<file path="src/rtl/uart_cmd_parser_if.sv">
// rtl/uart_cmd_parser_if.sv - byte handshake between uart_cmd_parser and the UART core
interface uart_cmd_parser_if;
  logic [7:0] rx_data;
  logic       rxrdy;
  logic       parity_err;
  logic       framing_err;
  logic       overflow;
  logic       oen;
  logic [7:0] tx_data;
  logic       wen;
  logic       txrdy;

  // parser side
  modport master (
    input  rx_data, rxrdy, parity_err, framing_err, overflow, txrdy,
    output oen, tx_data, wen
  );

  // UART core side
  modport slave (
    output rx_data, rxrdy, parity_err, framing_err, overflow, txrdy,
    input  oen, tx_data, wen
  );
endinterface

</file>
<file path="src/rtl/uart_cmd_parser.sv">
// rtl/uart_cmd_parser.sv - 5-byte command frame parser with register bank (option: UART_CMD_STATUS_EN)
module uart_cmd_parser #(
  parameter int NUM_REGS       = 4,
  parameter logic [7:0] SYNC_BYTE = 8'hA5,
  parameter int TIMEOUT_CYCLES = 100000,
  parameter int ERR_W          = 8
) (
  input  logic               clk,
  input  logic               rst,
  uart_cmd_parser_if.master  uart,
  output logic [3:0]         led,
  output logic [ERR_W-1:0]   err_cnt,
  output logic               frame_ok
);

  localparam logic [7:0] CMD_W = 8'h57;
  localparam logic [7:0] CMD_R = 8'h52;
`ifdef UART_CMD_STATUS_EN
  localparam logic [7:0] CMD_S = 8'h53;
`endif
  localparam logic [7:0] ACK   = 8'h06;
  localparam logic [7:0] NAK   = 8'h15;
  localparam int AW = (NUM_REGS > 1) ? $clog2(NUM_REGS) : 1;
  localparam int TW = $clog2(TIMEOUT_CYCLES + 1);

  typedef enum logic [3:0] {
    HUNT, GET_CMD, GET_ADDR, GET_DATA, GET_CHK, RX_WAIT, EXEC, TX, TX_GAP
  } state_t;

  state_t          state;
  state_t          rx_next;
  logic [7:0]      cmd, addr, data, chk;
  logic [7:0]      regs [NUM_REGS];
  logic [TW-1:0]   tmo_cnt;
  logic [7:0]      tx_q0, tx_q1;
  logic            tx_more;
  logic            gap;
`ifdef UART_CMD_STATUS_EN
  logic            ovf_seen, par_seen, frm_seen;
`endif

  logic rx_err;
  logic chk_ok;
  logic addr_ok;

  assign rx_err  = uart.parity_err | uart.framing_err | uart.overflow;
  assign chk_ok  = (chk == (cmd ^ addr ^ data));
  assign addr_ok = ({1'b0, addr} < 9'(NUM_REGS));
  assign led     = regs[0][3:0];

  function automatic logic [ERR_W-1:0] sat_inc(input logic [ERR_W-1:0] v);
    return (v == '1) ? v : v + 1'b1;
  endfunction

  // Frame FSM: byte pop, frame classification, register access and response transmit
  always_ff @(posedge clk or negedge rst) begin
    if (!rst) begin
      state        <= HUNT;
      rx_next      <= HUNT;
      cmd          <= '0;
      addr         <= '0;
      data         <= '0;
      chk          <= '0;
      tmo_cnt      <= '0;
      tx_q0        <= '0;
      tx_q1        <= '0;
      tx_more      <= 1'b0;
      gap          <= 1'b0;
      uart.oen     <= 1'b1;
      uart.wen     <= 1'b1;
      uart.tx_data <= '0;
      err_cnt      <= '0;
      frame_ok     <= 1'b0;
      for (int i = 0; i < NUM_REGS; i++) regs[i] <= '0;
`ifdef UART_CMD_STATUS_EN
      ovf_seen     <= 1'b0;
      par_seen     <= 1'b0;
      frm_seen     <= 1'b0;
`endif
    end else begin
      uart.oen <= 1'b1;
      uart.wen <= 1'b1;
      frame_ok <= 1'b0;
      case (state)
        HUNT: begin
          if (uart.rxrdy) begin
            uart.oen <= 1'b0;
            tmo_cnt  <= '0;
            state    <= RX_WAIT;
            rx_next  <= (uart.rx_data == SYNC_BYTE) ? GET_CMD : HUNT;
`ifdef UART_CMD_STATUS_EN
            ovf_seen <= ovf_seen | uart.overflow;
            par_seen <= par_seen | uart.parity_err;
            frm_seen <= frm_seen | uart.framing_err;
`endif
          end
        end
        GET_CMD, GET_ADDR, GET_DATA, GET_CHK: begin
          if (uart.rxrdy) begin
            uart.oen <= 1'b0;
            tmo_cnt  <= '0;
            state    <= RX_WAIT;
`ifdef UART_CMD_STATUS_EN
            ovf_seen <= ovf_seen | uart.overflow;
            par_seen <= par_seen | uart.parity_err;
            frm_seen <= frm_seen | uart.framing_err;
`endif
            if (rx_err) begin
              rx_next <= HUNT;
              err_cnt <= sat_inc(err_cnt);
            end else begin
              case (state)
                GET_CMD:  begin cmd  <= uart.rx_data; rx_next <= GET_ADDR; end
                GET_ADDR: begin addr <= uart.rx_data; rx_next <= GET_DATA; end
                GET_DATA: begin data <= uart.rx_data; rx_next <= GET_CHK;  end
                default:  begin chk  <= uart.rx_data; rx_next <= EXEC;     end
              endcase
            end
          end else if (tmo_cnt == TW'(TIMEOUT_CYCLES - 1)) begin
            tmo_cnt <= '0;
            state   <= HUNT;
            err_cnt <= sat_inc(err_cnt);
          end else begin
            tmo_cnt <= tmo_cnt + 1'b1;
          end
        end
        RX_WAIT: begin
          if (!uart.rxrdy) state <= rx_next;
        end
        EXEC: begin
          state   <= TX;
          tx_more <= 1'b0;
          tx_q0   <= ACK;
          if (chk_ok && cmd == CMD_W && addr_ok) begin
            regs[addr[AW-1:0]] <= data;
            frame_ok <= 1'b1;
          end else if (chk_ok && cmd == CMD_R && addr_ok) begin
            tx_q1    <= regs[addr[AW-1:0]];
            tx_more  <= 1'b1;
            frame_ok <= 1'b1;
`ifdef UART_CMD_STATUS_EN
          end else if (chk_ok && cmd == CMD_S) begin
            tx_q1    <= {ovf_seen, par_seen, frm_seen, err_cnt[4:0]};
            tx_more  <= 1'b1;
            frame_ok <= 1'b1;
            ovf_seen <= 1'b0;
            par_seen <= 1'b0;
            frm_seen <= 1'b0;
`endif
          end else begin
            tx_q0   <= NAK;
            err_cnt <= sat_inc(err_cnt);
          end
        end
        TX: begin
          if (uart.txrdy) begin
            uart.tx_data <= tx_q0;
            uart.wen     <= 1'b0;
            gap          <= 1'b0;
            state        <= TX_GAP;
          end
        end
        TX_GAP: begin
          // two cycles where txrdy is not looked at, giving the core time to drop it
          if (!gap) begin
            gap <= 1'b1;
          end else if (tx_more) begin
            tx_q0   <= tx_q1;
            tx_more <= 1'b0;
            state   <= TX;
          end else begin
            state <= HUNT;
          end
        end
        default: state <= HUNT;
      endcase
    end
  end

endmodule

</file>
<file path="src/flat_wrapper.sv">
// flat-port wrapper written by rule: the top's interface ports become plain ports
module uart_cmd_parser_flat 
#(
  parameter int NUM_REGS       = 4,
  parameter logic [7:0] SYNC_BYTE = 8'hA5,
  parameter int TIMEOUT_CYCLES = 100000,
  parameter int ERR_W          = 8
)
  (clk, rst, led, err_cnt, frame_ok, uart_rx_data, uart_rxrdy, uart_parity_err, uart_framing_err, uart_overflow, uart_txrdy, uart_oen, uart_tx_data, uart_wen);
  uart_cmd_parser_if uart_i ();
  input  logic clk;
  input  logic rst;
  output logic [3:0] led;
  output logic [ERR_W-1:0] err_cnt;
  output logic frame_ok;
  input wire logic [$bits(uart_i.rx_data)-1:0] uart_rx_data;
  input wire logic [$bits(uart_i.rxrdy)-1:0] uart_rxrdy;
  input wire logic [$bits(uart_i.parity_err)-1:0] uart_parity_err;
  input wire logic [$bits(uart_i.framing_err)-1:0] uart_framing_err;
  input wire logic [$bits(uart_i.overflow)-1:0] uart_overflow;
  input wire logic [$bits(uart_i.txrdy)-1:0] uart_txrdy;
  output wire logic [$bits(uart_i.oen)-1:0] uart_oen;
  output wire logic [$bits(uart_i.tx_data)-1:0] uart_tx_data;
  output wire logic [$bits(uart_i.wen)-1:0] uart_wen;
  assign uart_i.rx_data = uart_rx_data;
  assign uart_i.rxrdy = uart_rxrdy;
  assign uart_i.parity_err = uart_parity_err;
  assign uart_i.framing_err = uart_framing_err;
  assign uart_i.overflow = uart_overflow;
  assign uart_i.txrdy = uart_txrdy;
  assign uart_oen = uart_i.oen;
  assign uart_tx_data = uart_i.tx_data;
  assign uart_wen = uart_i.wen;
  uart_cmd_parser #(.NUM_REGS(NUM_REGS), .SYNC_BYTE(SYNC_BYTE), .TIMEOUT_CYCLES(TIMEOUT_CYCLES), .ERR_W(ERR_W)) u_core (.clk(clk), .rst(rst), .uart(uart_i), .led(led), .err_cnt(err_cnt), .frame_ok(frame_ok));
endmodule
</file>
<file path="config.mk">
export PLATFORM = asap7
export DESIGN_NAME = uart_cmd_parser_flat
export DESIGN_NICKNAME = d
export VERILOG_FILES = /design/src/rtl/uart_cmd_parser_if.sv /design/src/rtl/uart_cmd_parser.sv /design/src/flat_wrapper.sv
export SDC_FILE = /design/constraint.sdc
export NUM_CORES = 1
export LEC_CHECK = 0
export BUFFER_PORTS_ARGS = -buffer_cell BUFx2_ASAP7_75t_R
export CAP_MARGIN = 20
export CORE_ASPECT_RATIO = 1.5
export CORE_MARGIN = 1
export CORE_UTILIZATION = 36
export CORNER = TC
export DETAILED_ROUTE_END_ITERATION = 8
export PLACE_DENSITY_LB_ADDON = 0.05
export SKIP_LAST_GASP = 1
export SYNTH_ARGS = -nofsm -noshare
export SYNTH_HDL_FRONTEND = slang
export SYNTH_SLANG_ARGS = --single-unit
</file>
<file path="constraint.sdc">
# times in ps, capacitances in fF
create_clock -name clk -period 295 [get_ports clk]
set_input_delay 29.5 -clock clk [delete_from_list [all_inputs] [get_ports clk]]
set_output_delay 29.5 -clock clk [all_outputs]
set_load 1 [all_outputs]
</file>
==> summary.txt, run 1 <==
Die
  – Width of the chip: about 15 um
  – Floorplan row count: 74
  – Top Ports: 38
  – Core outline area: roughly 270 um^2
  – Die height: around 22 um
  – Die area: 344.7 um^2
  – Effective utilization at floorplan: 0.3661

Layout
  – Final-stage net count: 911
  – Synthesis-to-finish area growth: 26.55%
  – Final antenna diode count: 0
  – Layout cell share with drive strength beyond 1: 0.3793
  – Register containing the most flip-flops in the final layout: u_core.regs
  – Finished Layout Cells: between 1000 and 1500
  – Regs by FF count: u_core.regs: 28 flops, u_core.tmo_cnt: 17 flops
  – Max FFs per register: 28

Timing
  – RSZ-0062 raised after global routing: true
  – Finish-stage setup viols: between 50 and 60
  – PnR worst setup slack: -30.45 ps
  – Worst clock skew: between 5 and 6 ps
  – Final hold violation count: 0
  – Final-report max-slew violation count: 0
  – Slew at the pin with the worst max-slew slack: 114.3 ps
  – Setup tns final: -1272 ps
  – Portion of the clock cycle consumed by the worst path in the final layout: 1.103
  – Minimum period implied by the final worst setup slack: approximately 330 ps
  – Max Clock Freq: between 3000 and 4000 MHz
  – Headroom to the max-slew limit: 0.6428

Logic synthesis
  – Sequential fraction of the synthesis area: 0.4818
  – Yosys top cell by area: DFFASRHQNx1_ASAP7_75t_R
  – Synthesized area per cell: 0.1532 um^2
  – Synth cell count leaders: 125 x DFFASRHQNx1_ASAP7_75t_R, 74 x NAND2x1_ASAP7_75t_R, 65 x INVx1_ASAP7_75t_R
  – Share of synthesized flip-flops with an asynchronous set or reset: 1.000
  – Count of warnings emitted by yosys: 1
  – Number of unique standard cell types used by synthesis: 34
  – Largest cells by area after synthesis: DFFASRHQNx1_ASAP7_75t_R 48%, NAND2x1_ASAP7_75t_R 6.6%, OA21x2_ASAP7_75t_R 5.5%
  – Proportion of netlist area held by the largest area contributor: 0.4818
  – Dominant register cell in the synthesized netlist: DFFASRHQNx1_ASAP7_75t_R
  – Synthesized instance count: 642
  – Leading cell type by number of instances after synthesis: DFFASRHQNx1_ASAP7_75t_R
  – Synthesized area: between 90 and 100 um^2
  – Number of synthesized register bits: 125

Setup path
  – Reg2Reg Depth: 7
  – Setup CP Type: flop to flop
  – Worst path required time: approximately 360 ps
  – Data arrival, critical path: around 390 ps
  – Endpoint kind of the worst setup timing path: flop
  – Worst-path cell chain: XNOR2x2 > XNOR2x1 > OR4x2 > OR5x1 > BUFx6f > NAND2x1 > OA21x2
  – CP startpoint kind: flop
  – Cell with the largest stage delay on the worst path: DFFASRHQNx1_ASAP7_75t_R
  – Highest cell delay on the worst timing path: just over 60 ps
  – Highest net fanout along the worst path: 11

Clocking
  – Clk buf depth: 2
  – Master cell of the clock root buffer: BUFx4_ASAP7_75t_R
  – Level count of the clock H-tree: 4
  – Source-to-sink clock delay at the later pin of the worst-skew pair: around 85 ps
  – Register clock-pin slew on the reported worst setup and hold paths: 14 ps
  – TritonCTS buffer count: 17
  – Clock tree from TritonCTS: done
  – Clock sink count: roughly 130

Power
  – Combinational fraction of design power: 0.474
  – Fraction of power consumed by the clock network: 0.246
  – Leakage power: slightly above 100 nW
  – Total power: ~2.3 mW
  – Peak supply drop: approximately 5.5 mV
  – Net switching share of the total power: 0.3527
  – Switching power of the nets: between 0.8 and 0.9 mW
  – Reg power frac: 0.281
  – Internal: 1.493 mW
  – Power per cell area: ~19000 nW/um^2

Global routing
  – Total congestion overflow: 0
  – Largest net degree at the start of global routing: 57
  – Tot GR Track Use: 0.07443
  – Global-route wire length before repair: around 3.2 mm
  – Via count of the first global-routing pass: 6343

Route
  – Post-detailed-route via-to-cell ratio: a little over 6
  – Routed length per placed instance: between 1.5 and 2 um
  – Count of routing violations after the opening detailed-route iteration: 90
  – Vias: ~6500
  – DRC violations left: 0
  – Wire length reported by the detailed router: between 2 and 2.5 mm
  – Remaining antenna violation count: 0
  – Number of detailed-routing iterations run before antenna repair: 4

Place
  – Post-DP HPWL: ~1.5 mm
  – Number of buffer cells added on primary ports: 37
  – Placed Cells incl. Taps: 993
  – Weighted congestion at the end of routability-driven global placement: roughly 0.55

Job
  – Maximum Capacitance Violations: 0

Outcome
  – Result of the run: finished with violations
  – Violations in the final reports: setup timing

Min path
  – Kind of path behind the tightest hold check: primary input to flop
  – Worst hold path cell count: 3
==> layout by cell type, fill, tap and decap left out, types with 2 or more instances in the layout <==
cell type and count:
OAI22x1_ASAP7_75t_R 6, OA211x2_ASAP7_75t_R 12, NAND2x2_ASAP7_75t_R 4, XOR2x2_ASAP7_75t_R 12, XNOR2x2_ASAP7_75t_R 10, BUFx10_ASAP7_75t_R 21, AO32x1_ASAP7_75t_R 3, OAI21x1_ASAP7_75t_R 16
BUFx3_ASAP7_75t_R 79, NAND2x1_ASAP7_75t_R 71, OR4x2_ASAP7_75t_R 2, XNOR2x1_ASAP7_75t_R 18, AND5x2_ASAP7_75t_R 4, OA21x2_ASAP7_75t_R 53, AND2x2_ASAP7_75t_R 31, AND4x1_ASAP7_75t_R 11
NOR2x1_ASAP7_75t_R 13, AO21x1_ASAP7_75t_R 27, DFFASRHQNx1_ASAP7_75t_R 125, AND3x1_ASAP7_75t_R 19, OR2x2_ASAP7_75t_R 11, NAND3x2_ASAP7_75t_R 3, OR4x1_ASAP7_75t_R 11, OR5x2_ASAP7_75t_R 4
BUFx6f_ASAP7_75t_R 12, INVx4_ASAP7_75t_R 2, TIEHIx1_ASAP7_75t_R 125, AND2x4_ASAP7_75t_R 15, BUFx2_ASAP7_75t_R 61, OR5x1_ASAP7_75t_R 5, OR3x1_ASAP7_75t_R 8, AOI21x1_ASAP7_75t_R 36
BUFx8_ASAP7_75t_R 6, INVx1_ASAP7_75t_R 65
==> final cells by class <==
type                            count  area, um^2
Clock buffer                       28       5.307
Clock inverter                      2      0.1750
Fill cell                        1379       144.2
Inverter                           65       2.843
Multi-Input combinational cell    410       45.74
Sequential cell                   125       47.39
Tap cell                          148       4.316
Tie cell                          125       5.468
Timing Repair Buffer              152       13.24
==> power by group through the flow <==
stage	clock network, mW	logic [mW]	registers, mW
finish	0.566	1.09	0.647
global route	0.593	1.15	0.655
CTS	0.575	1.09	0.649
detailed placement	0	1.06	0.658
global placement	0	1.05	0.656
floorplan	0	0.834	0.655
==> repair_timing <==
action | 4_1_cts | 5_1_grt
setup endpoints to repair | 67 | 91
pin swaps | 11 | 10
hold buffers | 24 | 0
gates resized for setup | 8 | 15
setup buffers | 4 | 3
hold endpoints to repair | 61 | 0
cloned | 0 | 1
==> metal layers <==
metal | share of wire | wire length (um) | track usage | vias up
M3 | 0.58 | 1172 | 0.1704 | 173
M7 | 0 | 0 | 0 | -
M2 | 0.36 | 733 | 0.1453 | 3771
M4 | 0.038 | 77 | 0.02127 | 41
M1 | - | - | - | 2484
M6 | 0 | 0 | 0 | 0
M5 | 0.027 | 54 | 0.02263 | 0
==> worst max-delay path, delay by kind of cell, from the launching register on <==
family	cells	cell delay (ps)
AND/OR/NAND/NOR	3	129
AO/OA/AOI/OAI	1	23
flip-flops	1	62
XOR/XNOR	2	61
buffers and inverters	1	27
==> stage by stage <==
stage	utilization	area (um^2)	setup slack (ps)	hold WS [ps]
2_1_floorplan	-	104.6	-38.43	2.832
3_3_place_gp	0.4296	115.4	-32.15	40.99
3_5_place_dp	0.4296	115.4	-34.08	40.87
4_1_cts	0.4591	123.3	-30.02	0.3831
5_1_grt	0.4633	124.5	-36.65	1.342
6_report	0.4633	124.5	-30.45	5.494
==> worst paths after layout <==
| path | from | to | slack, ps |
|---|---|---|---|
| min in group asynchronous | rst | u_core.tmo_cnt[2] | 12 |
| worst min register to register | u_core.tx_q1[7] | u_core.tx_q0[7] | 57 |
| max in group asynchronous | rst | u_core.uart.oen | 197 |
| worst max-delay path | u_core.chk[1] | u_core.tx_q1[0] | -30 |
| worst max register to register | u_core.chk[1] | u_core.tx_q1[0] | -30 |
| worst min-delay path | uart_rxrdy | u_core.rx_next[1] | 5 |
==> cell families after synthesis <==
| logic type | after synthesis | synth area share |
|---|---|---|
| AOI/OAI and AO/OA | 155 | 0.1709 |
| xor gates and xnor gates | 40 | 0.06789 |
| buffers and inverters | 106 | 0.06878 |
| and+or+nand+nor | 215 | 0.2102 |
| other | 1 | 0.0004447 |
| DFF | 125 | 0.4818 |
Power figures use the tool's default switching activity.
==> run 2, diff against run 1 <==
PLACE_DENSITY_LB_ADDON = default   (was 0.05)
==> run 2 against run 1 <==
The flow still finishes with violations (setup timing). Fmax grew 0.47%. Utilization grew 0.35 points. Clock skew shrank 0.11 ps. Critical path type unchanged. First-iteration DRC count grew 4.4%. Largest cell class unchanged. Die area is the same. Flip-flop and latch count is the same. Register-to-register slack gained 2 ps. Sequential share of layout area shrank 0.29 points. Total power grew 0.73%. Count of clock-buffer cells in the layout grew 1.
==> summary.txt, run 2 (synthesized netlist as in run 1, its figures left out) <==
Outcome
  – Result of the run: finished with violations
  – Violations in the final reports: setup timing

Layout
  – Final antenna diode count: 0 (unchanged)
  – Regs by FF count: u_core.regs: 28 flops, u_core.tmo_cnt: 17 flops
  – Final core occ: 0.4668 (+0.003527)
  – Final-stage net count: 919 (+0.88%)
  – Design area: 125.4 um^2 (+0.76%)
  – Commonest non-fill, non-tap cells in the layout: 125 x DFFASRHQNx1_ASAP7_75t_R, 125 x TIEHIx1_ASAP7_75t_R, 83 x BUFx3_ASAP7_75t_R, 72 x NAND2x1_ASAP7_75t_R
  – Layout cell share with drive strength beyond 1: 0.3865 (+0.007191)
  – Register containing the most flip-flops in the final layout: u_core.regs
  – Fillcell total: 1423 (+3.2%)
  – Max FFs per register: 28 (unchanged)
  – Synthesis-to-finish area growth: 27.51%

Power
  – Total power: 2.323 mW (+0.73%)
  – Internal: 1.508 mW (+1.0%)
  – Peak supply drop: 5.135 mV (-6.5%)
  – Combinational fraction of design power: 0.482 (+0.008)
  – Leakage power: 102.2 nW (+1.3%)
  – Net switching share of the total power: 0.3508 (-0.001914)
  – Reg power frac: 0.278 (-0.003)
  – Power per cell area: 18520 nW/um^2 (about the same)
  – Switching power of the nets: 0.8150 mW (+0.19%)
  – Fraction of power consumed by the clock network: 0.240 (-0.006)

Setup path
  – Slack of the worst reg-to-reg path: -29 ps (+2 ps)
  – Worst path required time: 359 ps (-2 ps)
  – Data arrival, critical path: 388 ps (-4 ps)
  – Launch point of the critical path: u_core.chk[5]
  – Setup CP Type: flop to flop
  – CP startpoint kind: flop
  – Highest net fanout along the worst path: 8 (-3)
  – Endpoint kind of the worst setup timing path: flop
  – Reg2Reg Depth: 6 (-1)
  – Reg2reg end: u_core.regs[0]
  – Critical Path End: u_core.regs[0]
  – Reg-to-reg critical path startpoint: u_core.chk[5]

Route
  – DRC violations left: 0 (unchanged)
  – Number of detailed-routing iterations run before antenna repair: 4 (unchanged)
  – Routed length per placed instance: 1.789 um (-7.4%)
  – Count of routing violations after the opening detailed-route iteration: 94 (+4.4%)
  – Remaining antenna violation count: 0 (unchanged)
  – Post-detailed-route via-to-cell ratio: 5.999 (-2.2%)
  – Wire length reported by the detailed router: 1.903 mm (-6.6%)
  – Vias: 6383 (-1.3%)

Die
  – Effective utilization at floorplan: 0.3661 (unchanged)
  – Die area: 344.7 um^2 (unchanged)
  – Die height: 22.24 um (unchanged)
  – Core outline area: 268.7 um^2 (unchanged)
  – Top Ports: 38 (unchanged)
  – Width of the chip: 15.50 um (unchanged)
  – Floorplan row count: 74 (unchanged)

Clocking
  – Register clock-pin slew on the reported worst setup and hold paths: 14 ps (about the same)
  – Level count of the clock H-tree: 4 (unchanged)
  – Clk buf depth: 2 (unchanged)
  – Master cell of the clock root buffer: BUFx4_ASAP7_75t_R
  – Clock sink count: 125 (unchanged)
  – Source-to-sink clock delay at the later pin of the worst-skew pair: 85 ps (about the same)
  – TritonCTS buffer count: 17 (unchanged)
  – Clock tree from TritonCTS: done

Timing
  – Final hold violation count: 0 (unchanged)
  – Worst clock skew: 5.193 ps (-0.1087 ps)
  – Portion of the clock cycle consumed by the worst path in the final layout: 1.098 (-0.005204)
  – Max Clock Freq: 3087 MHz (+0.47%)
  – Setup tns final: -1181 ps (+91.47 ps)
  – RSZ-0062 raised after global routing: true
  – Headroom to the max-slew limit: 0.6527 (+0.009933)
  – Slew at the pin with the worst max-slew slack: 111.1 ps (-3.179 ps)
  – PnR worst setup slack: -28.91 ps (+1.535 ps)
  – Finish-stage setup viols: 52 (-10%)
  – Final-report max-slew violation count: 0 (unchanged)
  – Minimum period implied by the final worst setup slack: 323.9 ps (-1.535 ps)

Global routing
  – Global-route wire length before repair: 3.067 mm (-4.8%)
  – Via count of the first global-routing pass: 6219 (-2.0%)
  – Tot GR Track Use: 0.06988 (-0.004545)
  – Total congestion overflow: 0 (unchanged)
  – Largest net degree at the start of global routing: 43 (-25%)

Min path
  – Kind of path behind the tightest hold check: primary input to flop
  – Worst hold path cell count: 4 (+1)

Job
  – Maximum Capacitance Violations: 0 (unchanged)

Place
  – Number of buffer cells added on primary ports: 37 (unchanged)
  – Weighted congestion at the end of routability-driven global placement: 0.5539 (+0.71%)
  – Area after DPL: 115.7 um^2 (+0.25%)
  – Post-DP HPWL: 1.412 mm (-4.8%)
run 2: cell types whose count changed in the layout (fill, tap and decap cells not counted), sizes merged:
cell | before | now
BUF | 180 | 189
run 2: worst min path at each step:
| stage | end | slack [ps] | startpoint |
|---|---|---|---|
| 2_1_floorplan | u_core.uart.oen | 3 | rst |
| 3_3_place_gp | u_core.tx_more | 44 | rst |
| 3_5_place_dp | u_core.addr[0] | 43 | rst |
| 4_1_cts | u_core.rx_next[1] | 1 | uart_rxrdy |
| 5_1_grt | u_core.gap | 4 | uart_txrdy |
| 6_report | u_core.gap | 8 | uart_txrdy |
run 2: through the flow:
stage               worst slack [ps]  hold slack (ps)  cells
global route                  -34.69            3.768   1064
finish                        -28.91            7.934   1064
detailed placement            -35.02            43.37    997
floorplan                     -38.43            2.832    766
CTS                           -29.86            1.168   1059
global placement              -28.91            44.07    997
run 2: routing by layer:
metal	wire length, um	vias up	global-route usage
M4	82	40	0.01539
M3	1110	182	0.1633
M2	658	3664	0.1330
M5	52	0	0.02494
M6	0	0	0
M7	0	-	0
M1	-	2497	-
run 2: final cells by class:
cell class	instances	area [um^2]	share of cell area
clock buffer	29	5.278	0.04208
clock inverter	2	0.1750	0.001395
inverter	65	2.843	0.02267
multi-input combinational	410	45.99	0.3667
sequential	125	47.39	0.3778
tap	148	4.316	0.03441
tie	125	5.468	0.04359
timing repair buffer	160	13.97	0.1114
run 2: worst max-delay path, stage by stage (launching register included):
cell and delay, ps:
DFFASRHQNx1_ASAP7_75t_R 62, XNOR2x2_ASAP7_75t_R 43, XNOR2x1_ASAP7_75t_R 20, OR4x2_ASAP7_75t_R 56
OR5x2_ASAP7_75t_R 77, AND2x2_ASAP7_75t_R 31, AOI21x1_ASAP7_75t_R 11
run 2: power by group through the flow:
stage / combinational [mW] / sequential, mW / clock [mW]
2_1_floorplan: 0.834 / 0.655 / 0
6_report: 1.12 / 0.645 / 0.557
4_1_cts: 1.11 / 0.647 / 0.565
3_5_place_dp: 1.06 / 0.655 / 0
5_1_grt: 1.17 / 0.654 / 0.583
3_3_place_gp: 1.06 / 0.654 / 0
run 2: repair_timing:
| item | in CTS | in global routing |
|---|---|---|
| hold buffers | 24 | 2 |
| gates resized for setup | 6 | 20 |
| pin swaps | 6 | 14 |
| setup endpoints to repair | 64 | 59 |
| hold endpoints to repair | 115 | 2 |
| setup buffers | 7 | 3 |
==> run 3, diff against run 2 <==
CORE_UTILIZATION = 30   (was 36)
CTS_CLUSTER_SIZE = 30   (was default)
==> run 3 against run 2 <==
The run still ends with setup timing unresolved. Sequential share of layout area down 0.69 points. Final area is 1.9% higher. Flip-flop and latch count is the same. Clock skew grew 2.4 ps. Global-route usage fell by 0.83 points. Worst setup slack got worse by 3.8 ps. Critical path type unchanged. Largest cell class unchanged. Largest power group unchanged.
==> summary.txt, run 3 (synthesized netlist as in run 1, its figures left out) <==
Clocking
  – Master cell of the clock root buffer: BUFx8_ASAP7_75t_R
  – TritonCTS buffer count: 17 (unchanged)
  – Source-to-sink clock delay at the later pin of the worst-skew pair: 79 ps (-5 ps)
  – Register clock-pin slew on the reported worst setup and hold paths: 11 ps (-3 ps)
  – Level count of the clock H-tree: 4 (unchanged)
  – Clk buf depth: 2 (unchanged)
  – Clock sink count: 125 (unchanged)
  – Clock tree from TritonCTS: done

Die
  – Top Ports: 38 (unchanged)
  – Effective utilization at floorplan: 0.3051 (-0.06104)
  – Core outline area: 322.4 um^2 (+20%)
  – Die height: 24.18 um (+8.7%)
  – Die area: 405.8 um^2 (+18%)
  – Width of the chip: 16.78 um (+8.3%)
  – Floorplan row count: 81 (+9.5%)

Layout
  – Layout cell share with drive strength beyond 1: 0.3835 (-0.002946)
  – Synthesis-to-finish area growth: 29.88%
  – Commonest non-fill, non-tap cells in the layout: 125 x DFFASRHQNx1_ASAP7_75t_R, 125 x TIEHIx1_ASAP7_75t_R, 82 x BUFx3_ASAP7_75t_R, 72 x NAND2x1_ASAP7_75t_R, 65 x INVx1_ASAP7_75t_R
  – Design area: 127.8 um^2 (+1.9%)
  – Final-stage net count: 913 (-0.65%)
  – Max FFs per register: 28 (unchanged)
  – Register containing the most flip-flops in the final layout: u_core.regs
  – Final antenna diode count: 0 (unchanged)
  – Regs by FF count: u_core.regs: 28 flops, u_core.tmo_cnt: 17 flops
  – Finished Layout Cells: 1072 (+0.75%)

Power
  – Power per cell area: 19580 nW/um^2 (+5.7%)
  – Leakage power: 106.2 nW (+3.9%)
  – Total power: 2.501 mW (+7.7%)
  – Peak supply drop: 6.856 mV (+34%)

Timing
  – Final hold violation count: 0 (unchanged)
  – Portion of the clock cycle consumed by the worst path in the final layout: 1.111 (+0.01283)
  – Slew at the pin with the worst max-slew slack: 108.3 ps (-2.773 ps)
  – Worst hold margin: 3.355 ps (-4.579 ps)
  – Worst clock skew: 7.566 ps (+2.373 ps)
  – Headroom to the max-slew limit: 0.6614 (+0.008665)
  – Minimum period implied by the final worst setup slack: 327.7 ps (+3.786 ps)
  – RSZ-0062 raised after global routing: true
  – Final-report max-slew violation count: 0 (unchanged)
  – Finish-stage setup viols: 52 (unchanged)
  – Max Clock Freq: 3052 MHz (-1.2%)
  – PnR worst setup slack: -32.70 ps (-3.786 ps)

Min path
  – Origin of the worst min-delay path: uart_parity_err
  – Kind of path behind the tightest hold check: primary input to flop

Route
  – Wire length reported by the detailed router: 1.943 mm (+2.1%)
  – Post-detailed-route via-to-cell ratio: 5.992 (-0.12%)
  – DRC violations left: 0 (unchanged)
  – Remaining antenna violation count: 0 (unchanged)
  – Count of routing violations after the opening detailed-route iteration: 150 (+60%)
  – M2 wire length: 703 um (+6.8%)
  – Uppermost layer routed: M5
  – Number of detailed-routing iterations run before antenna repair: 4 (unchanged)
  – Routed length per placed instance: 1.813 um (+1.3%)
  – Vias: 6423 (+0.63%)
  – Wire length on M3: 1.093 mm (-1.5%)
  – Detail Route M4 WL: 94 um (+15%)

Setup path
  – Reg2reg end: u_core.tx_q1[0]
  – Launch point of the critical path: u_core.cmd[1]
  – Reg-to-reg critical path startpoint: u_core.cmd[1]
  – CP startpoint kind: flop
  – Reg2Reg Depth: 7 (+1)
  – Endpoint kind of the worst setup timing path: flop
  – Slack of the worst reg-to-reg path: -33 ps (-4 ps)
  – Worst path required time: 351 ps (-8 ps)
  – Highest net fanout along the worst path: 15 (+7)
  – Data arrival, critical path: 384 ps (-4 ps)
  – Critical Path End: u_core.tx_q1[0]
  – Setup CP Type: flop to flop

Place
  – Number of buffer cells added on primary ports: 37 (unchanged)
  – Weighted congestion at the end of routability-driven global placement: 0.5279 (-4.7%)
  – Post-DP HPWL: 1.428 mm (+1.2%)
  – Area after DPL: 116.3 um^2 (+0.55%)
  – Placed Cells incl. Taps: 1015 (+1.8%)

Global routing
  – Total congestion overflow: 0 (unchanged)
  – Tot GR Track Use: 0.06163 (-0.008254)
  – Via count of the first global-routing pass: 6233 (+0.23%)
  – Largest net degree at the start of global routing: 43 (unchanged)
  – Global-route wire length before repair: 3.162 mm (+3.1%)

Outcome
  – Result of the run: finished with violations
  – Violations in the final reports: setup timing

Job
  – Maximum Capacitance Violations: 0 (unchanged)
## run 3: area by class of cell
cell class / instances / area, um^2
clock buffers: 29 / 7.319
clock inverters: 2 / 0.1604
fillers: 1596 / 194.7
inverters: 65 / 2.843
multi-input cells: 410 / 46.34
flip-flops and latches: 125 / 47.39
well taps: 162 / 4.724
tie cells: 125 / 5.468
repair buffers: 154 / 13.52
## run 3: worst max-delay path, stage by stage, from the launching register on
cell and delay (ps):
DFFASRHQNx1_ASAP7_75t_R 62, XNOR2x2_ASAP7_75t_R 41, XNOR2x1_ASAP7_75t_R 21, OR4x2_ASAP7_75t_R 55, OR5x1_ASAP7_75t_R 54, BUFx6f_ASAP7_75t_R 29
NAND2x1_ASAP7_75t_R 17, OA21x2_ASAP7_75t_R 22
## run 3: power breakdown
group	internal (mW)	switching, mW	leakage [nW]
Clock	0.514	0.230	11.4
Sequential	0.565	0.0828	20.5
Combinational	0.576	0.534	74.3
## run 3: worst min-delay path by stage
stage / to / slack, ps / cells past startpoint
2_1_floorplan: u_core.uart.oen / 3 / 0
3_3_place_gp: u_core.regs[18] / 46 / 1
3_5_place_dp: u_core.regs[18] / 46 / 1
4_1_cts: u_core.data[1] / 0.3 / 3
5_1_grt: u_core.data[1] / 1 / 3
6_report: u_core.rx_next[2] / 3 / 4
## run 3: layer usage
layer,vias to the layer above,GRT usage
M7,-,0
M6,0,0
M5,0,0.02068
M4,44,0.01652
M3,182,0.1378
M2,3713,0.1236
M1,2484,-
## run 3: timing repair
item | 4_1_cts | 5_1_grt
setup buffers | 2 | 3
endpoints found under the setup margin | 64 | 73
pin swaps | 16 | 9
gates cloned | 0 | 0
hold buffers | 21 | 0
hold endpoints to repair | 57 | 0
gates resized for setup | 18 | 17
## run 3: through the flow
step	util	setup WS (ps)	TNS, ps
2_1_floorplan	-	-38.43	-1348
3_3_place_gp	0.3609	-28.78	-1196
3_5_place_dp	0.3609	-30.08	-1283
4_1_cts	0.3925	-33.13	-1085
5_1_grt	0.3962	-39.32	-1582
6_report	0.3962	-32.70	-1246
